The PDK used here is ASAP7 with modified .lib files: the timing, capacitance and power values were changed, while the .lef, .gds and wire RC files are unchanged. All results below are for the modified .lib, and differ from what the original PDK gives.

## config.mk

```make
export PLATFORM = asap7
export DESIGN_NAME = prog_accumulator
export DESIGN_NICKNAME = d
export VERILOG_FILES = /design/src/rtl/acc_pkg.sv /design/src/rtl/acc_alu.sv /design/src/rtl/prog_accumulator.sv
export SDC_FILE = /design/constraint.sdc
export NUM_CORES = 1
export LEC_CHECK = 0
export ABC_AREA = 1
export BUFFER_PORTS_ARGS = -buffer_cell BUFx4_ASAP7_75t_R
export CAP_MARGIN = 20
export CORE_UTILIZATION = 50
export CORNER = WC
export DETAILED_ROUTE_END_ITERATION = 7
export PLACE_DENSITY_LB_ADDON = 0.1
export REMOVE_ABC_BUFFERS = 1
export SLEW_MARGIN = 20
export SYNTH_ARGS = -nofsm -noshare
export SYNTH_HDL_FRONTEND = slang
export SYNTH_SLANG_ARGS = --single-unit
export WC_NLDM_LIB_FILES = /design/modified/asap7sc7p5t_AO_RVT_SS_nldm_211120.lib /design/modified/asap7sc7p5t_INVBUF_RVT_SS_nldm_220122.lib /design/modified/asap7sc7p5t_OA_RVT_SS_nldm_211120.lib /design/modified/asap7sc7p5t_SIMPLE_RVT_SS_nldm_211120.lib /design/modified/asap7sc7p5t_SEQ_RVT_SS_nldm_220123.lib
```

## constraint.sdc

```tcl
# times in ps, capacitances in fF
create_clock -name clk -period 1410 [get_ports clk]
set_clock_uncertainty 10 [all_clocks]
set_input_delay 0 -clock clk [delete_from_list [all_inputs] [get_ports clk]]
set_output_delay 0 -clock clk [all_outputs]
set_load 5 [all_outputs]
```

## src/rtl/acc_pkg.sv

```systemverilog
// Shared opcode set and width helpers for
// the program-cache accumulator.
package acc_pkg;

  typedef enum logic [2:0] {
    OP_ADD    = 3'd0,
    OP_ACC    = 3'd1,
    OP_MAC    = 3'd2,
    OP_SUB    = 3'd3,
    OP_POPCNT = 3'd4,
    OP_REV    = 3'd5,
    OP_LOOP   = 3'd6,
    OP_HALT   = 3'd7
  } op_e;

  localparam int DEF_DATA_W = 10;
  localparam int DEF_VAL_W  = 4;
  localparam int DEF_DEPTH  = 32;

  function automatic int pc_width(input int depth);
    return $clog2(depth);
  endfunction

  function automatic int wide_width(input int dw);
    return 2 * dw + 1;
  endfunction

endpackage

```

## src/rtl/acc_alu.sv

```systemverilog
// Combinational datapath for one instruction:
// wide arithmetic, overflow, wrap or clamp.
module acc_alu
  import acc_pkg::*;
#(
  parameter int DATA_W   = 10,
  parameter int VAL_W    = 4,
  parameter int SATURATE = 0
) (
  input  op_e               op,
  input  logic [DATA_W-1:0] p0,
  input  logic [DATA_W-1:0] p1,
  input  logic [VAL_W-1:0]  v,
  output logic [DATA_W-1:0] next_p0,
  output logic              ovf
);

  localparam int WIDE_W = wide_width(DATA_W);

  logic [WIDE_W-1:0] a, b, vw, wide, max_w;
  logic [DATA_W-1:0] pop, rev;
  logic              under, big;

  assign a     = WIDE_W'(p0);
  assign b     = WIDE_W'(p1);
  assign vw    = WIDE_W'(v);
  assign max_w = WIDE_W'({DATA_W{1'b1}});

  // bit count and bit reversal of p0
  always_comb begin
    pop = '0;
    rev = '0;
    for (int i = 0; i < DATA_W; i++) begin
      pop    = pop + DATA_W'(p0[i]);
      rev[i] = p0[DATA_W-1-i];
    end
  end

  // opcode select, overflow detect, wrap/clamp
  always_comb begin
    wide    = a;
    under   = 1'b0;
    big     = 1'b0;
    next_p0 = p0;
    unique case (op)
      OP_ADD:    wide = a + vw;
      OP_ACC:    wide = a + b + vw;
      OP_MAC:    wide = a * b + vw;
      OP_SUB: begin
        wide  = a - vw;
        under = vw > a;
      end
      OP_POPCNT: wide = WIDE_W'(pop);
      OP_REV:    wide = WIDE_W'(rev);
      default:   wide = a;
    endcase
    big     = !under && (wide > max_w);
    next_p0 = wide[DATA_W-1:0];
    if (SATURATE != 0) begin
      if (under)    next_p0 = '0;
      else if (big) next_p0 = '1;
    end
  end

  assign ovf = under | big;

endmodule

```

## src/rtl/prog_accumulator.sv

```systemverilog
// Program-cache accumulator: loads (op, value)
// pairs, then runs them in a loop on p0/p1.
module prog_accumulator
  import acc_pkg::*;
#(
  parameter int DATA_W   = DEF_DATA_W,
  parameter int VAL_W    = DEF_VAL_W,
  parameter int DEPTH    = DEF_DEPTH,
  parameter int SATURATE = 0
) (
  input  logic                     clk,
  input  logic                     reset,
  input  logic                     mode,
  input  logic                     in_valid,
  input  logic                     cache_clr,
  input  logic [2:0]               opCode,
  input  logic [VAL_W-1:0]         value,
  output logic [DATA_W-1:0]        result,
  output logic                     result_valid,
  output logic                     cacheFull,
  output logic                     invalidOp,
  output logic                     overflow,
  output logic                     halted,
  output logic [$clog2(DEPTH)-1:0] pc_out
);

  localparam int PC_W  = pc_width(DEPTH);
  localparam int CNT_W = PC_W + 1;

  logic [2:0]       op_mem  [DEPTH];
  logic [VAL_W-1:0] val_mem [DEPTH];

  logic [CNT_W-1:0]  count;
  logic [PC_W-1:0]   pc, loop_start;
  logic [PC_W-1:0]   ls_eff, pc_next;
  logic [DATA_W-1:0] p0, p1, alu_p0;
  logic [VAL_W-1:0]  cur_val;
  op_e               cur_op;
  logic              alu_ovf, wrap;
  logic              load_req, loop_bad;
  logic              load_ok, run_go;

  assign cur_op  = op_e'(op_mem[pc]);
  assign cur_val = val_mem[pc];

  assign load_req = !cache_clr && !mode && in_valid;
  assign loop_bad = (op_e'(opCode) == OP_LOOP) &&
                    (32'(value) >= 32'(DEPTH));
  assign load_ok  = load_req && !loop_bad &&
                    (count < CNT_W'(DEPTH));
  assign run_go   = !cache_clr && mode &&
                    !halted && (count != '0);

  assign cacheFull = count == CNT_W'(DEPTH);
  assign pc_out    = pc;

  // a LOOP at the wrap point redirects this edge
  assign ls_eff = (cur_op == OP_LOOP) ?
                  PC_W'(cur_val) : loop_start;
  assign wrap   = (CNT_W'(pc) + 1'b1) >= count;

  // next PC: hold on HALT, step, or wrap
  always_comb begin
    pc_next = pc + 1'b1;
    if (cur_op == OP_HALT)
      pc_next = pc;
    else if (wrap)
      pc_next = (CNT_W'(ls_eff) >= count) ?
                '0 : ls_eff;
  end

  acc_alu #(
    .DATA_W   (DATA_W),
    .VAL_W    (VAL_W),
    .SATURATE (SATURATE)
  ) u_alu (
    .op      (cur_op),
    .p0      (p0),
    .p1      (p1),
    .v       (cur_val),
    .next_p0 (alu_p0),
    .ovf     (alu_ovf)
  );

  // instruction cache write port
  always_ff @(posedge clk) begin
    if (load_ok) begin
      op_mem[count[PC_W-1:0]]  <= opCode;
      val_mem[count[PC_W-1:0]] <= value;
    end
  end

  // control state, accumulators and outputs
  always_ff @(posedge clk or negedge reset) begin
    if (!reset) begin
      count        <= '0;
      pc           <= '0;
      loop_start   <= '0;
      halted       <= 1'b0;
      p0           <= '0;
      p1           <= '0;
      result       <= '0;
      result_valid <= 1'b0;
      invalidOp    <= 1'b0;
      overflow     <= 1'b0;
    end else begin
      result_valid <= 1'b0;
      invalidOp    <= 1'b0;
      if (cache_clr) begin
        count      <= '0;
        pc         <= '0;
        loop_start <= '0;
        halted     <= 1'b0;
      end else if (!mode) begin
        pc     <= '0;
        halted <= 1'b0;
        if (in_valid) begin
          if (load_ok) count     <= count + 1'b1;
          else         invalidOp <= 1'b1;
        end
      end else if (run_go) begin
        p1           <= p0;
        p0           <= alu_p0;
        result       <= alu_p0;
        result_valid <= 1'b1;
        overflow     <= alu_ovf;
        pc           <= pc_next;
        if (cur_op == OP_LOOP) loop_start <= ls_eff;
        if (cur_op == OP_HALT) halted     <= 1'b1;
      end
    end
  end

endmodule

```

## asap7_excerpts/config.mk

```make
# Some lines of asap7/config.mk
# The design's config.mk overrides what is set with ?=.
export DONT_USE_CELLS          = *x1p*_ASAP7* *xp*_ASAP7*
export DONT_USE_CELLS          += SDF* ICG*
export MIN_ROUTING_LAYER       ?= M2
export MIN_CLK_ROUTING_LAYER   ?= M4
export MAX_ROUTING_LAYER       ?= M7
```

## asap7_excerpts/tech.lef

```lef
# Some lines of asap7/lef/asap7_tech_1x_201209.lef
LAYER M1
  TYPE ROUTING ;
  DIRECTION VERTICAL ;
  PITCH 0.036 ;
  WIDTH 0.018 ;
END M1
LAYER M2
  TYPE ROUTING ;
  DIRECTION HORIZONTAL ;
  WIDTH 0.018 ;
  PITCH 0.045 0.036 ;
END M2
LAYER M3
  TYPE ROUTING ;
  DIRECTION VERTICAL ;
  PITCH 0.036 ;
  WIDTH 0.018 ;
END M3
LAYER M4
  TYPE ROUTING ;
  DIRECTION HORIZONTAL ;
  PITCH 0.048 ;
  WIDTH 0.024 ;
END M4
LAYER M5
  TYPE ROUTING ;
  DIRECTION VERTICAL ;
  PITCH 0.048 ;
  WIDTH 0.024 ;
END M5
LAYER M6
  TYPE ROUTING ;
  DIRECTION HORIZONTAL ;
  PITCH 0.064 ;
  WIDTH 0.032 ;
END M6
LAYER M7
  TYPE ROUTING ;
  DIRECTION VERTICAL ;
  PITCH 0.064 ;
  WIDTH 0.032 ;
  TYPE ROUTING ;
  DIRECTION VERTICAL ;
END M7
# Some lines of asap7/lef/asap7sc7p5t_28_R_1x_220121a.lef
SITE asap7sc7p5t
  CLASS CORE ;
  SIZE 0.054 BY 0.270 ;
END asap7sc7p5t
```

## asap7_excerpts/setRC.tcl

```tcl
# Some lines of asap7/setRC.tcl
# Resistance in kohm and capacitance in fF, per um of wire. Final timing uses extracted values instead.
set_layer_rc -layer M2 -resistance 4.62311E-02 -capacitance 1.84542E-01
set_layer_rc -layer M3 -resistance 3.63251E-02 -capacitance 1.53955E-01
set_layer_rc -layer M4 -resistance 2.03083E-02 -capacitance 1.89434E-01
set_layer_rc -layer M5 -resistance 1.93005E-02 -capacitance 1.71593E-01
set_layer_rc -layer M6 -resistance 1.18619E-02 -capacitance 1.76146E-01
set_layer_rc -layer M7 -resistance 1.25311E-02 -capacitance 1.47030E-01
set_wire_rc -signal -resistance 3.23151E-02 -capacitance 1.73323E-01
set_wire_rc -clock -resistance 5.13971E-02 -capacitance 1.44549E-01
```

## asap7_excerpts/modified/cells.lib

```liberty
/* modified .lib (not the original values) */
/* An excerpt, not the whole library; the values are the modified ones that the flow read. It holds,
   for a selection of cell families, the type with the most instances after synthesis of the first
   run. It also covers part of the worst setup path after synthesis of the first run. Some of that
   path's arcs have their delay table, with only the index points near the path's slews and loads.
   The other tables are samples, cut to their first index points. Units and nominal conditions, the
   same in each file, are given once. Other cells, attributes and tables are omitted. */
/* /design/modified/asap7sc7p5t_AO_RVT_SS_nldm_211120.lib (modified) */
library (asap7sc7p5t_AO_RVT_SS_nldm_211120) {
  delay_model : table_lookup;
  capacitive_load_unit (1,ff);
  leakage_power_unit : "1pW";
  time_unit : "1ps";
  voltage_unit : "1V";
  nom_voltage : 0.63;
  lu_table_template (delay_template_7x7_x1) {
    variable_1 : input_net_transition;
    variable_2 : total_output_net_capacitance;
  }
  power_lut_template (power_template_7x7_x1) {
    variable_1 : input_transition_time;
    variable_2 : total_output_net_capacitance;
  }
  cell (AO21x1_ASAP7_75t_R) {
    area : 0.08748;
    leakage_power () {
      value : 1978.51;
    }
    pin (Y) {
      direction : output;
      function : "(A1 * A2) + (B)";
      internal_power () {
        related_pin : "B";
        when : "(!A1 * !A2)";
        rise_power (power_template_7x7_x1) {
          index_1 ("5, 10");
          index_2 ("0.72, 1.44");
          values ( \
            "0.0677053, 0.0699263", \
            "0.0657441, 0.0680511" \
          );
        }
      }
    }
    pin (A1) {
      direction : input;
      capacitance : 0.44762;
    }
    pin (A2) {
      direction : input;
      capacitance : 0.459579;
    }
    pin (B) {
      direction : input;
      capacitance : 0.460353;
    }
  }
  cell (AOI21x1_ASAP7_75t_R) {
    area : 0.11664;
    pin (Y) {
      direction : output;
      function : "(!A1 * !B) + (!A2 * !B)";
      timing () {
        related_pin : "A2";
        timing_sense : negative_unate;
        timing_type : combinational;
        cell_rise (delay_template_7x7_x1) {
          index_1 ("10, 20, 40");
          index_2 ("0.36, 0.72");
          values ( \
            "10.9869, 12.8408", \
            "12.975, 14.8695", \
            "15.7694, 18.0453" \
          );
        }
      }
    }
    pin (A1) {
      direction : input;
      capacitance : 0.895621;
    }
    pin (A2) {
      direction : input;
      capacitance : 0.770256;
    }
    pin (B) {
      direction : input;
      capacitance : 0.927724;
    }
  }
}
/* /design/modified/asap7sc7p5t_INVBUF_RVT_SS_nldm_220122.lib (modified) */
library (asap7sc7p5t_INVBUF_RVT_SS_nldm_211120) {
  lu_table_template (delay_template_7x7_x1) {
    variable_1 : input_net_transition;
    variable_2 : total_output_net_capacitance;
  }
  cell (BUFx2_ASAP7_75t_R) {
    area : 0.0729;
    leakage_power () {
      value : 1093.82;
    }
    pin (Y) {
      direction : output;
      function : "A";
      timing () {
        related_pin : "A";
        timing_sense : positive_unate;
        timing_type : combinational;
        cell_rise (delay_template_7x7_x1) {
          index_1 ("5, 10, 20");
          index_2 ("1.44, 2.88, 5.76");
          values ( \
            "16.3528, 19.9022, 26.3748", \
            "17.6238, 21.1892, 27.5952", \
            "20.031, 23.5642, 30.0427" \
          );
        }
      }
    }
    pin (A) {
      direction : input;
      capacitance : 0.54702;
    }
  }
  cell (INVx1_ASAP7_75t_R) {
    area : 0.04374;
    leakage_power () {
      value : 516.225;
    }
    pin (Y) {
      direction : output;
      function : "!A";
    }
    pin (A) {
      direction : input;
      capacitance : 0.54404;
    }
  }
  cell (INVx2_ASAP7_75t_R) {
    area : 0.05832;
    pin (Y) {
      direction : output;
      function : "!A";
      timing () {
        related_pin : "A";
        timing_sense : negative_unate;
        timing_type : combinational;
        cell_rise (delay_template_7x7_x1) {
          index_1 ("40, 80");
          index_2 ("11.52, 23.04");
          values ( \
            "61.0417, 102.366", \
            "78.3284, 119.427" \
          );
        }
      }
    }
    pin (A) {
      direction : input;
      capacitance : 1.0428;
    }
  }
}
/* /design/modified/asap7sc7p5t_OA_RVT_SS_nldm_211120.lib (modified) */
library (asap7sc7p5t_OA_RVT_SS_nldm_211120) {
  lu_table_template (delay_template_7x7_x1) {
    variable_1 : input_net_transition;
    variable_2 : total_output_net_capacitance;
  }
  cell (OA21x2_ASAP7_75t_R) {
    area : 0.10206;
    leakage_power () {
      value : 1771.93;
    }
    pin (Y) {
      direction : output;
      function : "(A1 * B) + (A2 * B)";
      timing () {
        related_pin : "A1";
        timing_sense : positive_unate;
        timing_type : combinational;
        cell_rise (delay_template_7x7_x1) {
          index_1 ("5, 10, 20");
          index_2 ("1.44, 2.88, 5.76");
          values ( \
            "29.2914, 34.9195, 44.7428", \
            "30.7765, 36.4124, 46.2389", \
            "34.1253, 39.7343, 49.5683" \
          );
        }
      }
    }
    pin (A1) {
      direction : input;
      capacitance : 0.579696;
    }
    pin (A2) {
      direction : input;
      capacitance : 0.613504;
    }
    pin (B) {
      direction : input;
      capacitance : 0.600717;
    }
  }
}
/* /design/modified/asap7sc7p5t_SIMPLE_RVT_SS_nldm_211120.lib (modified) */
library (asap7sc7p5t_SIMPLE_RVT_SS_nldm_211120) {
  lu_table_template (delay_template_7x7_x1) {
    variable_1 : input_net_transition;
    variable_2 : total_output_net_capacitance;
  }
  power_lut_template (power_template_7x7_x1) {
    variable_1 : input_transition_time;
    variable_2 : total_output_net_capacitance;
  }
  cell (AND2x2_ASAP7_75t_R) {
    area : 0.08748;
    leakage_power () {
      value : 1513.17;
    }
    pin (Y) {
      direction : output;
      function : "(A * B)";
    }
    pin (A) {
      direction : input;
      capacitance : 0.53252;
    }
    pin (B) {
      direction : input;
      capacitance : 0.583562;
    }
  }
  cell (AND3x1_ASAP7_75t_R) {
    area : 0.08748;
    pin (Y) {
      direction : output;
      function : "(A * B * C)";
      timing () {
        related_pin : "C";
        timing_sense : positive_unate;
        timing_type : combinational;
        cell_rise (delay_template_7x7_x1) {
          index_1 ("40, 80, 160");
          index_2 ("1.44, 2.88");
          values ( \
            "37.2301, 45.3051", \
            "42.1854, 50.4768", \
            "49.7784, 58.2308" \
          );
        }
      }
    }
    pin (A) {
      direction : input;
      capacitance : 0.652915;
    }
    pin (B) {
      direction : input;
      capacitance : 0.608248;
    }
    pin (C) {
      direction : input;
      capacitance : 0.607308;
    }
  }
  cell (FAx1_ASAP7_75t_R) {
    area : 0.20412;
    leakage_power () {
      value : 2040.59;
    }
    pin (CON) {
      direction : output;
      function : "(!A * !B) + (!A * !CI) + (!B * !CI)";
    }
    pin (SN) {
      direction : output;
      function : "(A * B * !CI) + (A * !B * CI) + (!A * B * CI) + (!A * !B * !CI)";
      timing () {
        related_pin : "CI";
        timing_sense : non_unate;
        timing_type : combinational;
        cell_fall (delay_template_7x7_x1) {
          index_1 ("20, 40");
          index_2 ("0.72, 1.44");
          values ( \
            "66.9461, 91.5414", \
            "73.1388, 97.5803" \
          );
        }
      }
    }
    pin (A) {
      direction : input;
      capacitance : 1.93363;
    }
    pin (B) {
      direction : input;
      capacitance : 2.11574;
    }
    pin (CI) {
      direction : input;
      capacitance : 1.60551;
    }
  }
  cell (NAND2x1_ASAP7_75t_R) {
    area : 0.08748;
    leakage_power () {
      value : 1019.9;
    }
    pin (Y) {
      direction : output;
      function : "(!A) + (!B)";
    }
    pin (A) {
      direction : input;
      capacitance : 0.897152;
    }
    pin (B) {
      direction : input;
      capacitance : 0.896711;
    }
  }
  cell (NAND3x1_ASAP7_75t_R) {
    area : 0.16038;
    pin (Y) {
      direction : output;
      function : "(!A) + (!B) + (!C)";
      timing () {
        related_pin : "A";
        timing_sense : negative_unate;
        timing_type : combinational;
        cell_fall (delay_template_7x7_x1) {
          index_1 ("20, 40");
          index_2 ("0.72, 1.44, 2.88");
          values ( \
            "9.79945, 12.2121, 16.5183", \
            "12.3485, 15.613, 20.9189" \
          );
        }
      }
    }
    pin (A) {
      direction : input;
      capacitance : 1.16914;
    }
    pin (B) {
      direction : input;
      capacitance : 1.13598;
    }
    pin (C) {
      direction : input;
      capacitance : 1.0857;
    }
  }
  cell (NOR2x1_ASAP7_75t_R) {
    area : 0.08748;
    leakage_power () {
      value : 825.043;
    }
    pin (Y) {
      direction : output;
      function : "(!A * !B)";
      internal_power () {
        related_pin : "B";
        rise_power (power_template_7x7_x1) {
          index_1 ("5, 10, 20");
          index_2 ("0.72, 1.44, 2.88");
          values ( \
            "0.1719, 0.174402, 0.175776", \
            "0.167292, 0.170292, 0.172803", \
            "0.163573, 0.166015, 0.169763" \
          );
        }
      }
    }
    pin (A) {
      direction : input;
      capacitance : 1.07183;
    }
    pin (B) {
      direction : input;
      capacitance : 1.08945;
    }
  }
  cell (NOR2x2_ASAP7_75t_R) {
    area : 0.1458;
    pin (Y) {
      direction : output;
      function : "(!A * !B)";
      timing () {
        related_pin : "B";
        timing_sense : negative_unate;
        timing_type : combinational;
        cell_rise (delay_template_7x7_x1) {
          index_1 ("20, 40");
          index_2 ("1.44, 2.88, 5.76");
          values ( \
            "14.8435, 19.1175, 27.4285", \
            "18.461, 24.0984, 33.059" \
          );
        }
      }
    }
    pin (A) {
      direction : input;
      capacitance : 2.06355;
    }
    pin (B) {
      direction : input;
      capacitance : 2.19703;
    }
  }
  cell (OR3x1_ASAP7_75t_R) {
    area : 0.08748;
    leakage_power () {
      value : 937.357;
    }
    pin (Y) {
      direction : output;
      function : "(A) + (B) + (C)";
      timing () {
        related_pin : "A";
        timing_sense : positive_unate;
        timing_type : combinational;
        cell_rise (delay_template_7x7_x1) {
          index_1 ("5, 10, 20");
          index_2 ("0.72, 1.44");
          values ( \
            "17.3257, 21.7149", \
            "18.8964, 23.3072", \
            "22.0288, 26.4162" \
          );
        }
      }
    }
    pin (A) {
      direction : input;
      capacitance : 0.664507;
    }
    pin (B) {
      direction : input;
      capacitance : 0.618193;
    }
    pin (C) {
      direction : input;
      capacitance : 0.618823;
    }
  }
  cell (TIEHIx1_ASAP7_75t_R) {
    area : 0.04374;
    leakage_power () {
      value : 0.857675;
    }
    pin (H) {
      direction : output;
      function : "1";
    }
  }
  cell (XOR2x2_ASAP7_75t_R) {
    area : 0.16038;
    leakage_power () {
      value : 3916.92;
    }
    pin (Y) {
      direction : output;
      function : "(A * !B) + (!A * B)";
      timing () {
        related_pin : "A";
        timing_sense : positive_unate;
        timing_type : combinational;
        when : "!B";
        cell_rise (delay_template_7x7_x1) {
          index_1 ("5, 10, 20");
          index_2 ("1.44, 2.88");
          values ( \
            "23.9735, 28.4046", \
            "25.0306, 29.4522", \
            "26.8516, 31.2731" \
          );
        }
      }
    }
    pin (A) {
      direction : input;
      capacitance : 0.804892;
    }
    pin (B) {
      direction : input;
      capacitance : 0.856098;
    }
  }
}
/* /design/modified/asap7sc7p5t_SEQ_RVT_SS_nldm_220123.lib (modified) */
library (asap7sc7p5t_SEQ_RVT_SS_nldm_220123) {
  lu_table_template (delay_template_7x7) {
    variable_1 : input_net_transition;
    variable_2 : total_output_net_capacitance;
  }
  power_lut_template (passive_power_template_7x1) {
    variable_1 : input_transition_time;
  }
  cell (DFFASRHQNx1_ASAP7_75t_R) {
    area : 0.37908;
    pin (QN) {
      direction : output;
      function : "IQN";
      timing () {
        related_pin : "CLK";
        timing_sense : non_unate;
        timing_type : rising_edge;
        cell_fall (delay_template_7x7) {
          index_1 ("5, 10");
          index_2 ("2.88, 5.76, 11.52");
          values ( \
            "107.011, 128.177, 161.823", \
            "108.922, 130.075, 163.758" \
          );
        }
      }
    }
    pin (CLK) {
      direction : input;
      capacitance : 0.390584;
    }
    pin (D) {
      direction : input;
      capacitance : 0.47503;
    }
    pin (RESETN) {
      direction : input;
      capacitance : 0.633622;
    }
    pin (SETN) {
      direction : input;
      capacitance : 0.923769;
    }
    ff (IQN,IQNN) {
      clear : "!SETN";
      clocked_on : "CLK";
      next_state : "!D";
      preset : "!RESETN";
    }
  }
  cell (DFFHQNx1_ASAP7_75t_R) {
    area : 0.2916;
    leakage_power () {
      value : 3620.48;
    }
    pin (QN) {
      direction : output;
      function : "IQN";
    }
    pin (CLK) {
      direction : input;
      capacitance : 0.401974;
      internal_power () {
        when : "(!D * !QN)";
        fall_power (passive_power_template_7x1) {
          index_1 ("5, 10");
          values ( \
            "0.374581, 0.372835" \
          );
        }
      }
    }
    pin (D) {
      direction : input;
      capacitance : 0.472253;
    }
    ff (IQN,IQNN) {
      clocked_on : "CLK";
      next_state : "!D";
    }
  }
}
```

# results with the modified .lib
After elaboration in Yosys (flattened, before gate mapping)
Memory sizes are Yosys's and may differ from the RTL's. Cells that the tools add are included.

Flip-flop bits (word level): 40. RAM bits: 224. Input port bits: 12. Output and inout bits: 20. Memories kept: 2.

Add/sub/neg operators: 17. $mul: 1. $lt $le $gt $ge: 5. Equal/unequal tests: 12. Multiplexer cells: 30. Bitwise gates (word level): 2. Reduce and logical (&&, ||, !) cells: 23.

Memory list: val_mem (depth 32, bits a word 4, read ports 1, clocked after Yosys merged registers in 0, write ports 1, line prog_accumulator.sv:31) `logic [VAL_W-1:0] val_mem [DEPTH];`; op_mem (depth 32, bits a word 3, read ports 1, clocked after Yosys merged registers in 0, write ports 1, line prog_accumulator.sv:30) `logic [2:0] op_mem [DEPTH];`.

Operator list (count): case mux 21 bit (6 select lines) (1); adder 10 x 1 -> 10 bit (8); two-way mux 5 bit (11); adder 21 x 4 -> 21 bit (2); two-way mux 6 bit (4); greater-than comparator 21 x 10 -> 1 bit (second input constant) (1); multiplier 10 x 10 -> 20 bit (1); two-way mux 1 bit (14); == test 3 bit (second input constant) (4); adder 10 x 10 -> 11 bit (1); adder 10 x 4 -> 11 bit (1); subtractor 10 x 4 -> 11 bit (1); greater-than comparator 4 x 10 -> 1 bit (1); nonzero test 2 bit (5); AND reduction 3 bit (3); logical AND 1 bit (7); adder 5 x 1 -> 6 bit (second input constant) (1); adder 6 x 1 -> 6 bit (second input constant) (1); == test 3 x 2 -> 1 bit (second input constant) (2); == test 6 bit (second input constant) (1); greater-or-equal comparator 5 x 6 -> 1 bit (1); greater-or-equal comparator 6 bit (1); less-than comparator 6 bit (second input constant) (1); != test 3 x 1 -> 1 bit (second input constant) (2); 11 further kinds (15).

Logic depth before layout (Yosys ltp)
Gate-level depths: netlist of the first run.

Word-level depth: 13. Gate-level depth with buffers: 33. Gate-level depth less buffers: 32.

Hierarchy
Synthesis of the first run repeated with hierarchy kept, for this count alone.

Cell total of the unflattened synthesis: 2374. Area total of the unflattened synthesis: 281.977 um2.

By module, submodules not included: prog_accumulator (times used 1, cells each 1579, area each 198.390 um2, seq. area each 80.482 um2); acc_alu (times used 1, cells each 795, area each 83.587 um2, seq. area each 0.000 um2).

Least setup slack after synthesis of the first run
No wires, ideal clock.

Kind: register -> register. Start point: register p0[2]. End point: register overflow. Library setup time: 35.6 ps. Data arrival time: 1209.4 ps. Required time: 1364.4 ps. Path slack: 155.0 ps. Stages on the path, launching flop included: 26. Buffers on the path: 0. Period minus slack after synthesis: 1255.0 ps. Cell sequence: DFFASRHQNx1 -> INVx2 -> NAND2x1 -> INVx1 -> FAx1 -> INVx1 -> FAx1 -> INVx1 -> NAND2x1 -> FAx1 -> FAx1 -> FAx1 -> FAx1 -> INVx1 -> AND3x1 -> AND2x2 -> INVx1 -> AOI211x1 -> NAND3x2 -> NOR2x2 -> NAND3x1 -> INVx1 -> AOI21x1 -> NAND3x1 -> NAND2x1 -> AOI21x1.

Cells in the longest elaborated chain, start to end: 12.

Ends and longest elaborated chain: from (decl) (line prog_accumulator.sv:36) `logic [DATA_W-1:0] p0, p1, alu_p0;`; from (signal assigned) (line prog_accumulator.sv:123) `p0 <= alu_p0;`; adder 10 x 1 -> 10 bit (8 in a row) (line acc_alu.sv:34) `pop = pop + DATA_W'(p0[i]);`; case mux 21 bit (6 select lines) (line acc_alu.sv:45) `unique case (op)`; greater-than comparator 21 x 10 -> 1 bit (line acc_alu.sv:57) `big = !under && (wide > max_w);`; logical AND 1 bit (line acc_alu.sv:57); bitwise OR 1 bit (*) (line acc_alu.sv:65) `assign ovf = under | big;`; to (signal assigned) (line prog_accumulator.sv:126) `overflow <= alu_ovf;`; to (decl) (line prog_accumulator.sv:22) `output logic overflow,`.

Every way passes the cells marked *; elsewhere a longest branch is shown, timed or not. A chain may end at the register's enable or synchronous reset.

Final worst setup path of the first run
Start point: register p0[3]. End point: register overflow.

Cells in the longest elaborated chain, start to end: 11.

Ends and longest elaborated chain (line): adder 10 x 1 -> 10 bit (7 in a row) (acc_alu.sv:34); case mux 21 bit (6 select lines) (acc_alu.sv:45); greater-than comparator 21 x 10 -> 1 bit (acc_alu.sv:57); logical AND 1 bit (acc_alu.sv:57); bitwise OR 1 bit (*) (acc_alu.sv:65).

Marks and branches as above.

Use of the excerpt's cells after synthesis of the first run
Cells by type: INVx1 (count 304, area of all instances 13.297 um2); NOR2x1 (count 303, area of all instances 26.506 um2); AO21x1 (count 297, area of all instances 25.982 um2); NAND2x1 (count 268, area of all instances 23.445 um2); DFFHQNx1 (count 224, area of all instances 65.318 um2); OA21x2 (count 133, area of all instances 13.574 um2); BUFx2 (count 111, area of all instances 8.092 um2); FAx1 (count 76, area of all instances 15.513 um2); XOR2x2 (count 63, area of all instances 10.104 um2); AND2x2 (count 50, area of all instances 4.374 um2); AOI21x1 (count 49, area of all instances 5.715 um2); AND3x1 (count 43, area of all instances 3.762 um2); NAND3x1 (count 42, area of all instances 6.736 um2); DFFASRHQNx1 (count 40, area of all instances 15.163 um2); INVx2 (count 18, area of all instances 1.050 um2); OR3x1 (count 15, area of all instances 1.312 um2); NOR2x2 (count 10, area of all instances 1.458 um2); TIEHIx1 (count 1, area of all instances 0.044 um2); other types (30) (count 191, area of all instances 26.186 um2); total (count 2238, area of all instances 267.630 um2).

Cell delays on the worst setup path before layout of the first run
No wires, ideal clock.

Kind: register -> register. Clock arrival at the launching flip-flop: 0.0 ps.

Arcs: DFFASRHQNx1 (arc CLK -> QN, edges rise -> fall, input transition 0.0 ps, load capacitance 4.72 fF, cell delay 118.7 ps); INVx2 (arc A -> Y, edges fall -> rise, input transition 79.6 ps, load capacitance 16.81 fF, cell delay 97.0 ps); NAND2x1 (arc A -> Y, edges rise -> fall, input transition 144.6 ps, load capacitance 2.02 fF, cell delay 27.4 ps); INVx1 (arc A -> Y, edges fall -> rise, input transition 29.5 ps, load capacitance 1.96 fF, cell delay 30.0 ps); FAx1 (arc CI -> SN, edges rise -> fall, input transition 39.5 ps, load capacitance 0.54 fF, cell delay 67.0 ps); INVx1 (arc A -> Y, edges fall -> rise, input transition 40.0 ps, load capacitance 1.60 fF, cell delay 31.3 ps); FAx1 (arc CI -> CON, edges rise -> fall, input transition 37.3 ps, load capacitance 1.93 fF, cell delay 46.2 ps); FAx1 (arc CON -> SN, edges fall -> rise, input transition 62.6 ps, load capacitance 1.44 fF, cell delay 46.4 ps); INVx1 (arc A -> Y, edges rise -> fall, input transition 97.8 ps, load capacitance 1.73 fF, cell delay 41.9 ps); NAND2x1 (arc A -> Y, edges fall -> rise, input transition 45.0 ps, load capacitance 1.93 fF, cell delay 25.8 ps); FAx1 (arc A -> SN, edges rise -> fall, input transition 30.5 ps, load capacitance 2.51 fF, cell delay 132.6 ps); FAx1 (arc CI -> CON, edges fall -> rise, input transition 95.6 ps, load capacitance 1.60 fF, cell delay 73.0 ps); (+4 left out); AND3x1 (arc C -> Y, edges rise -> rise, input transition 43.5 ps, load capacitance 2.18 fF, cell delay 41.8 ps); AND2x2 (arc A -> Y, edges rise -> rise, input transition 33.3 ps, load capacitance 1.15 fF, cell delay 27.3 ps); INVx1 (arc A -> Y, edges rise -> fall, input transition 13.4 ps, load capacitance 1.84 fF, cell delay 18.7 ps); AOI211x1 (arc C -> Y, edges fall -> rise, input transition 24.1 ps, load capacitance 4.64 fF, cell delay 48.2 ps); NAND3x2 (arc A -> Y, edges rise -> fall, input transition 87.2 ps, load capacitance 5.05 fF, cell delay 26.2 ps); NOR2x2 (arc B -> Y, edges fall -> rise, input transition 32.8 ps, load capacitance 3.05 fF, cell delay 22.8 ps); NAND3x1 (arc A -> Y, edges rise -> fall, input transition 29.7 ps, load capacitance 1.45 fF, cell delay 13.9 ps); INVx1 (arc A -> Y, edges fall -> rise, input transition 17.1 ps, load capacitance 0.89 fF, cell delay 17.2 ps); AOI21x1 (arc A1 -> Y, edges rise -> fall, input transition 20.6 ps, load capacitance 1.09 fF, cell delay 14.1 ps); NAND3x1 (arc B -> Y, edges fall -> rise, input transition 16.0 ps, load capacitance 0.90 fF, cell delay 15.6 ps); NAND2x1 (arc B -> Y, edges rise -> fall, input transition 22.4 ps, load capacitance 0.77 fF, cell delay 9.9 ps); AOI21x1 (arc A2 -> Y, edges fall -> rise, input transition 14.3 ps, load capacitance 0.48 fF, cell delay 12.4 ps).

Data arrival time: 1209.4 ps. Required time: 1364.4 ps. Path slack: 155.0 ps.

# results with the modified .lib
==> results of run 1 <==
-- layout make-up --
type                            count  area, um2  share of cell area (%)
Multi-Input combinational cell   1510      160.5                   57.66
Sequential cell                   264      80.48                   28.92
Inverter                          329      15.24                   5.475
Timing Repair Buffer               96      8.340                   2.997
Clock buffer                       23      6.065                   2.179
Tap cell                          170      4.957                   1.781
Tie cell                           40      1.750                  0.6287
Clock inverter                      5     0.9914                  0.3563
-- layer usage --
layer	part of all wire [%]	global-route usage [%]	up-vias
M7	0	0	-
M2	37	25.95	10560
M1	-	-	6978
M3	54	26.05	864
M5	2.0	1.826	0
M4	6.9	1.231	82
M6	0	0	0
-- worst max-delay path by stage --
| stage | from | endpoint | slack, ps | cells past startpoint |
|---|---|---|---|---|
| after global placement | p1[1]$_DFFE_PN0P_ | overflow$_DFFE_PN0P_ | 135 | 26 |
| after global routing | p1[1]$_DFFE_PN0P_ | overflow$_DFFE_PN0P_ | 38 | 22 |
| after detailed placement | p1[3]$_DFFE_PN0P_ | overflow$_DFFE_PN0P_ | 105 | 22 |
| after CTS | p1[3]$_DFFE_PN0P_ | overflow$_DFFE_PN0P_ | 99 | 22 |
| after floorplan | pc_out[0]$_DFFE_PN0P_ | overflow$_DFFE_PN0P_ | -362 | 25 |
| final | p0[3]$_DFFE_PN0P_ | overflow$_DFFE_PN0P_ | 92 | 27 |
-- state kept, by name, summed over array words and instances (netlist names), 5 cells and up --
name,flops
count,6
pc_out,5
op_mem,96
p1,10
loop_start,5
p0,10
val_mem,128
-- per-stage QoR --
step | power, mW | instance area [um2] | util, % | hold WS (ps)
6_report | 1.125 | 278.3 | 52.59 | 2.746
5_1_grt | 1.169 | 278.3 | 52.59 | 1.901
4_1_cts | 1.126 | 277.6 | 52.46 | 1.155
3_5_place_dp | 0.9710 | 268.5 | 50.73 | 6.389
3_3_place_gp | 0.9667 | 268.5 | 50.73 | 6.326
2_1_floorplan | 0.8768 | 257.9 | - | -39.10
-- report_power, final --
group	leakage (nW)	internal, mW	switching, mW
clock network	83.0	0.0903	0.0623
logic	2230	0.322	0.478
registers	866	0.153	0.0165
-- synth_stat cells (all sizes together) (3+ instances only) --
| library cell | n | area (um2) |
|---|---|---|
| AND2 | 53 | 4.811 |
| AND3 | 43 | 3.762 |
| AND4 | 6 | 0.6124 |
| AO21 | 297 | 25.98 |
| AO22 | 5 | 0.6561 |
| AO221 | 47 | 6.853 |
| AO32 | 10 | 1.166 |
| AOI21 | 49 | 5.715 |
| AOI211 | 5 | 0.8748 |
| AOI22 | 9 | 1.312 |
| BUF | 134 | 11.47 |
| DFFASRHQN | 40 | 15.16 |
| DFFHQN | 224 | 65.32 |
| FA | 76 | 15.51 |
| INV | 329 | 15.16 |
| NAND2 | 277 | 24.76 |
| NAND3 | 44 | 7.319 |
| NOR2 | 313 | 27.96 |
| OA21 | 133 | 13.57 |
| OA211 | 11 | 1.283 |
| OA22 | 3 | 0.4374 |
| OAI21 | 20 | 2.333 |
| OAI22 | 3 | 0.4374 |
| OR2 | 9 | 0.7873 |
| OR3 | 15 | 1.312 |
| XNOR2 | 11 | 1.764 |
| XOR2 | 63 | 10.10 |
-- cells in the final DEF, fill, tap and decap left out, types with 6 or more instances in the layout --
master / n
NAND3x1: 42
BUFx8: 7
BUFx2: 63
NOR2x2: 10
AOI21x1: 49
NAND2x1: 268
BUFx16f: 14
OAI21x1: 20
AND3x1: 43
TIEHIx1: 40
OR2x2: 9
INVx1: 300
OA211x2: 11
FAx1: 76
AO221x1: 47
DFFASRHQNx1: 40
XOR2x2: 63
DFFHQNx1: 224
AOI22x1: 9
AO32x1: 10
OA21x2: 133
OR3x1: 15
AO21x1: 297
XNOR2x2: 11
NOR2x1: 303
AND4x1: 6
AND2x2: 50
NAND2x2: 9
INVx2: 23
BUFx4: 31
-- timing repair --
item | 4_1_cts | 5_1_grt
setup endpoints to repair | 0 | 0
endpoints found under the hold margin | 190 | 1
setup buffers | 0 | 0
hold buffers | 29 | 1
-- cells by family (layout without fill, tap and decap cells) --
kind of cell	count (synthesis)	in the layout	synth area share (%)
simple gates	765	765	26.87
compound gates	594	594	22.80
buf+inv	463	453	9.953
flops	264	264	30.07
fa+ha+maj	77	77	5.846
xor+xnor	74	74	4.435
other cells	1	40	0.01634
-- worst register-to-register path: cells and delay by family (launching register included) --
kind,cells,stage delay [ps]
AO/OA/AOI/OAI,5,113
adder cells (fa/ha/maj),5,501
AND/OR/NAND/NOR,8,177
buffers and inverters,8,290
flip-flops,1,147
XOR/XNOR,1,47
==> qor.yml, run 1 <==
ys_types: 48
vias: 18480
leakagePower_nw: 3179
cp.required_ps: 1445
via_per_inst: 7.584
rows: 85
yosysWarnings: 1
synthCells: 2238
r2r_start: "p0[3]$_DFFE_PN0P_"
min_period_ps: 1318
dp_hpwl_um: 4348
syn-mean-instance-area_um2: 0.1196
final_layout_size_suffix_gt1_share_pct: 20.20
rsz0062_at_grt: "no"
initial_core_util_pct: 50.57
wl_m4_um: 426
path_clk_slew_ps: 20
root_buffer: "BUFx8"
wl_per_cell_um: 2.517
slew_violations: 0
reg2reg_depth: 27
grt_pass1_wl_um: 9226
crit_family: "adder cells"
ys_seq_elements: 264
dp.cells: 2376
antenna-diode-count: 0
portBuffers: 31
numCtsBuffers: 16
grt_start_max_net_pins: 94
die_y_um: 25.14
area_delta_synth_final_pct: 3.982
grt_overflow_total: 0
dr.pass1.iters: 4
worst-path-max-fanout: 8
drc_errors: 0
clock-sinks: 264
hold_class: "primary input to flip-flop"
fin_tns_setup_ps: 0
cp.arrival_ps: 1353
ys.flop_type: "DFFHQNx1"
fmax_ghz: 0.7585
wl_m3_um: 3287
cts_tree: "built"
grt_use_total_pct: 11.48
cts_buffer_depth: 3
fin_ws_ps: 91.63
num-fill-cells: 2903
startpoint_type: "flip-flop"
cp_common_cell: "INVx1"
synthesis.area_um2: 267.6
core_um2: 529.2
finalHoldViolCount: 0
critPathKind: "flip-flop to flip-flop"
yosysSeqAreaShare_pct: 30.07
wirelength_m2_um: 2296
pre_cts_ws_ps: 105.1
end_kind: "flip-flop"
status: "finished clean"
gp_congestion: 0.6064
cp_slowest_cell: "DFFASRHQNx1"
design.portCount: 32
ir_worst_vdd_v: 0.002454
r2r-end: "overflow$_DFFE_PN0P_"
clk_latency_ps: 80
layout.cells.non_filler: 2437
whs_path_depth: 4
die_w_um: 25.14
max_stage_delay_ps: 147
dieArea_um2: 631.8
r2r_setup_slack_ps: 92
slew-limit-headroom_pct: 27.57
hold_start: "opCode[1]"
drt_iter0_drc: 446
tightest_slew_ps: 231.8
setup_viol: 0
grt_pass1_vias: 16520
min_to: "op_mem[20][1]$_DFFE_PP_"
ant_nets: 0
async_reset_ff_share_pct: 15.15
layout.nets: 2345
cp_num_buf_inv: 8
htreeDepth: 1
powerDensity_mw_per_mm2: 4042
post-route-period-util_pct: 93.50
totalWireLength_um: 6135
max_cap_violations: 0
cts-resized-gates: 0
Note: power is estimated with default switching activity, not from simulation.
==> inputs of run 2 (changes only) <==
Settings changed: CORE_UTILIZATION 50 to 40.
# results with the modified .lib
==> qor.yml, run 2 (synthesis results as in run 1) <==
status: "finished clean"
powerDensity_mw_per_mm2: 3987  # -1.3%
fmax_ghz: 0.7773  # +2.5%
clock-sinks: 264  # unchanged
ir_worst_vdd_v: 0.004762  # +94%
place_area_um2: 271.0  # +0.93%
cp.arrival_ps: 1322  # -31 ps
htreeDepth: 1  # unchanged
core_um2: 662.1  # +25%
drc_errors: 0  # unchanged
vias: 18490  # +0.022%
power.net_switching_uw: 556.9  # about the same
design.portCount: 32  # unchanged
hold_slack_ps: 4.246  # +1.500 ps
end_kind: "flip-flop"
min_period_ps: 1286  # -31.87 ps
antenna-diode-count: 0  # unchanged
gp_congestion: 0.6056  # -0.13%
grt_start_max_net_pins: 94  # unchanged
grt_overflow_total: 0  # unchanged
hold_class: "primary input to flip-flop"
clk_latency_ps: 82  # about the same
leakagePower_nw: 3175  # -0.15%
worst-path-max-fanout: 6  # -2
layout.nets: 2352  # +0.30%
path_clk_slew_ps: 17  # -4 ps
dp.cells: 2451  # +3.2%
total_power_mw: 1.116  # -0.74%
mostFrequentLayoutCells: "303 x INVx1, 303 x NOR2x1, 297 x AO21x1"
grt_use_total_pct: 9.999  # -1.5 points
grt_pass1_wl_um: 9691  # +5.0%
rows: 95  # +12%
ant_nets: 0  # unchanged
via_per_inst: 7.362  # -2.9%
startpoint_type: "flip-flop"
layout.cells.non_filler: 2511  # +3.0%
slew_violations: 0  # unchanged
wl_per_cell_um: 2.567  # +2.0%
p_int_uw: 556.4  # -1.5%
dieArea_um2: 776.5  # +23%
totalWireLength_um: 6445  # +5.1%
final_layout_size_suffix_gt1_share_pct: 20.28  # +0.079 points
area_delta_synth_final_pct: 4.620
root_buffer: "BUFx8"
rsz0062_at_grt: "no"
final_cell_area_um2: 280.0  # +0.61%
die_w_um: 27.87  # +11%
grt_pass1_vias: 16790  # +1.6%
cp.required_ps: 1446  # about the same
finalHoldViolCount: 0  # unchanged
cts_buffer_depth: 3  # unchanged
post-route-period-util_pct: 91.24  # -2.3 points
pwr-share-comb_pct: 72.5  # +1.2 points
cts_tree: "built"
dp_hpwl_um: 4549  # +4.6%
setup_viol: 0  # unchanged
initial_core_util_pct: 40.42  # -10 points
dr.pass1.iters: 4  # unchanged
pwr-share-seq_pct: 14.7  # -0.4 points
largest_register_ffs: 128  # unchanged
numCtsBuffers: 16  # unchanged
max_cap_violations: 0  # unchanged
slew-limit-headroom_pct: 24.09  # -3.5 points
final_util_pct: 42.29  # -10 points
portBuffers: 31  # unchanged
cts-resized-gates: 0  # unchanged
tightest_slew_ps: 242.9  # +11.15 ps
swShare_pct: 49.88  # +0.36 points
clkPwrFrac_pct: 12.8  # -0.8 points
drt_iter0_drc: 437  # -2.0%
critPathKind: "flip-flop to flip-flop"
die_y_um: 27.87  # +11%
==> run 2: final timing paths <==
check | cells past startpoint | endpoint | start | slack (ps)
min reg2reg | 2 | val_mem[9][1]$_DFFE_PP_ | val_mem[9][1]$_DFFE_PP_ | 81
max in group asynchronous | 6 | pc_out[3]$_DFFE_PN0P_ | reset | 1317
min | 4 | op_mem[31][2]$_DFFE_PP_ | opCode[2] | 4
max | 26 | overflow$_DFFE_PN0P_ | p1[1]$_DFFE_PN0P_ | 124
max reg2reg | 26 | overflow$_DFFE_PN0P_ | p1[1]$_DFFE_PN0P_ | 124
min in group asynchronous | 6 | result_valid$_DFF_PN0_ | reset | 9
==> run 2: final cells by class <==
type | instances | area [um2]
Fill cell | 3484 | 382.1
Timing Repair Buffer | 103 | 8.894
Tie cell | 40 | 1.750
Clock buffer | 20 | 5.540
Multi-Input combinational cell | 1510 | 160.5
Clock inverter | 7 | 0.6853
Tap cell | 238 | 6.940
Inverter | 329 | 15.24
Sequential cell | 264 | 80.48
==> run 2: repair_timing <==
item	CTS	global route
hold buffers	28	2
hold endpoints to repair	183	2
setup buffers	0	0
==> run 2: layer usage <==
layer | wire (um) | GRT usage, % | vias up
M1 | - | - | 6991
M2 | 2635 | 24.00 | 10670
M3 | 3353 | 22.09 | 762
M4 | 374 | 0.9183 | 62
M5 | 80 | 1.088 | 2
M6 | 1 | 0 | 0
M7 | 0 | 0 | -
==> run 2: per-stage QoR <==
stage,TNS (ps),setup slack (ps)
after floorplan,-3150,-362.3
after detailed placement,0,125.8
after global routing,0,61.32
final,0,123.5
after CTS,0,118.4
after global placement,0,138.8
==> run 2: power groups by stage <==
stage	logic (mW)	registers, mW	clock network (mW)
floorplan	0.686	0.191	0
global placement	0.805	0.167	0
detailed placement	0.808	0.167	0
CTS	0.813	0.164	0.145
global route	0.855	0.164	0.150
finish	0.810	0.164	0.143
==> run 2: worst max-delay path: stages (launching register included) <==
cell and delay [ps]:
DFFASRHQNx1 142, INVx2 62, NAND2x1 24, FAx1 114, FAx1 90, INVx1 36, XOR2x2 36, XOR2x2 40
FAx1 154, FAx1 99, FAx1 71, INVx1 26, AO21x1 26, AO21x1 28, AO21x1 33, NAND3x1 12
NAND2x1 22, AND2x2 28, AO21x1 23, XNOR2x2 47, INVx1 32, NAND3x1 18, INVx1 20, AOI21x1 15
NAND3x1 17, NAND2x1 10, AOI21x1 14
==> inputs of run 3 (changes only) <==
Settings changed: CELL_PAD_IN_SITES_DETAIL_PLACEMENT set to 0, CELL_PAD_IN_SITES_GLOBAL_PLACEMENT set to 1.
# results with the modified .lib
==> qor.yml, run 3 (synthesis results as in run 1) <==
fmax_ghz: 0.7583  # -2.4%
final_cell_area_um2: 279.8  # about the same
end_kind: "flip-flop"
drc_errors: 0  # unchanged
grt_pass1_vias: 16450  # -2.0%
swShare_pct: 49.74  # -0.14 points
dieArea_um2: 776.5  # unchanged
critPathKind: "flip-flop to flip-flop"
ant_nets: 0  # unchanged
final_util_pct: 42.26  # about the same
grt_start_max_net_pins: 49  # -48%
hold_class: "primary input to async pin"
htreeDepth: 1  # unchanged
worst-path-max-fanout: 9  # +3
wl_per_cell_um: 2.642  # +2.9%
pwr-share-comb_pct: 72.3  # -0.2 points
layout.nets: 2350  # -0.085%
vias: 18480  # -0.060%
die_y_um: 27.87  # unchanged
leakagePower_nw: 3174  # about the same
die_w_um: 27.87  # unchanged
layout_commonest_cell: "NOR2x1"
clk_latency_ps: 81  # about the same
area_delta_synth_final_pct: 4.554  # about the same
totalWireLength_um: 6628  # +2.8%
mostFrequentLayoutCells: "303 x NOR2x1, 301 x INVx1, 297 x AO21x1"
max_stage_delay_ps: 161  # +7 ps
core_um2: 662.1  # unchanged
min_period_ps: 1319  # +32.22 ps
setup_viol: 0  # unchanged
cp.arrival_ps: 1353  # +31 ps
p_int_uw: 556.0  # about the same
cts_buffer_depth: 3  # unchanged
tightest_slew_ps: 238.2  # -4.690 ps
place_area_um2: 271.2  # about the same
numCtsBuffers: 17  # +1
max_cap_violations: 0  # unchanged
finalHoldViolCount: 1  # +1
slew-limit-headroom_pct: 25.55  # +1.5 points
root_buffer: "BUFx8"
pre_cts_ws_ps: 101.7  # -24.16 ps
cp.required_ps: 1445  # about the same
grt_overflow_total: 0  # unchanged
hold_slack_ps: -0.5409  # -4.787 ps
rsz0062_at_grt: "no"
path_clk_slew_ps: 15  # -2 ps
r2r_setup_slack_ps: 91  # -32 ps
dp.cells: 2452  # +0.041%
ir_worst_vdd_v: 0.004171  # -12%
clkPwrFrac_pct: 13.0  # +0.2 points
cts-hold-fix-buffers: 27  # -3.6%
post-route-period-util_pct: 93.53  # +2.3 points
layout.cells.non_filler: 2509  # -0.080%
grt_pass1_wl_um: 9778  # +0.90%
num-fill-cells: 3514  # +0.86%
portBuffers: 31  # unchanged
pwr-share-seq_pct: 14.7  # about the same
crit_chain: "NOR2x1, INVx2, FAx1, FAx1, INVx1, XOR2x2, XOR2x2, FAx1, FAx1, FAx1, INVx1, AND3x1, AND2x2, INVx1, AOI211x1, NAND3x2, NOR2x2, NAND2x1, AND2x4, OAI21x1, AND3x1, AOI21x1"
slew_violations: 0  # unchanged
dp_hpwl_um: 4684  # +3.0%
cts-resized-gates: 0  # unchanged
initial_core_util_pct: 40.42  # unchanged
startpoint_type: "flip-flop"
dr.pass1.iters: 4  # unchanged
final_layout_size_suffix_gt1_share_pct: 20.30  # about the same
antenna-diode-count: 0  # unchanged
clock-sinks: 264  # unchanged
cp_slowest_cell: "DFFASRHQNx1"
via_per_inst: 7.364  # about the same
rows: 95  # unchanged
power.net_switching_uw: 553.4  # -0.61%
largest_register_ffs: 128  # unchanged
gp_congestion: 0.5896  # -2.6%
design.portCount: 32  # unchanged
fin_ws_ps: 91.28  # -32.22 ps
drt_iter0_drc: 340  # -22%
powerDensity_mw_per_mm2: 3976  # -0.28%
grt_use_total_pct: 10.19  # +0.19 points
cp_common_cell: "FAx1"
status: "finished with violations"
cts_tree: "built"
violations: "negative hold slack"
postCtsSetupRepairBufs: 0  # unchanged
run 3: cell count changes in the layout (fill, tap and decap cells not counted), moves of 2 or more:
cell and change:
BUFx2 -9, BUFx3 +4, BUFx6f +4, INVx1 -2, INVx4 +3
run 3: per-layer routing:
layer	up-vias	wire length (um)	part of all wire, %	track usage (%)
M1	6988	-	-	-
M2	10680	2762	42	24.88
M3	743	3387	51	22.02
M4	65	393	5.9	1.118
M5	0	84	1.3	1.093
M6	0	0	0	0
M7	-	0	0	0
run 3: area by class of cell:
class	instances	area [um2]	area share (%)
multi-input cells	1510	160.5	57.35
clock inverters	9	0.9623	0.3439
clock buffers	19	5.365	1.917
flip-flops and latches	264	80.48	28.76
tie cells	40	1.750	0.6253
well taps	238	6.940	2.480
repair buffers	100	8.617	3.079
inverters	329	15.24	5.445
run 3: metrics by stage:
stage / total power [mW] / setup TNS [ps]
after detailed placement: 0.9695 / 0
after global routing: 1.161 / 0
after CTS: 1.117 / 0
after floorplan: 0.8768 / -3150
after global placement: 0.9693 / 0
final: 1.113 / 0
run 3: power groups by stage:
stage	sequential, mW	clock [mW]	combinational, mW
floorplan	0.191	0	0.686
global placement	0.167	0	0.803
detailed placement	0.167	0	0.803
CTS	0.164	0.146	0.807
global route	0.164	0.152	0.845
finish	0.163	0.145	0.805
run 3: critical path: cells and delay by family, from the launching register on:
family,cells,cell delay (ps)
buffers and inverters,4,140
AO/OA/AOI/OAI,3,64
adder cells (fa/ha/maj),5,573
XOR/XNOR,2,75
flip-flops,1,161
AND/OR/NAND/NOR,8,256
run 3: path summary, 6_finish.rpt:
kind,startpoint,to,depth (start not counted)
hold / removal,reset,result_valid$_DFF_PN0_,5
min in group clk,opCode[1],op_mem[24][1]$_DFFE_PP_,4
hold reg to reg,val_mem[8][2]$_DFFE_PP_,val_mem[8][2]$_DFFE_PP_,2
setup / recovery,p0[3]$_DFFE_PN0P_,overflow$_DFFE_PN0P_,22
max in group asynchronous,reset,pc_out[4]$_DFFE_PN0P_,5
setup reg to reg,p0[3]$_DFFE_PN0P_,overflow$_DFFE_PN0P_,22
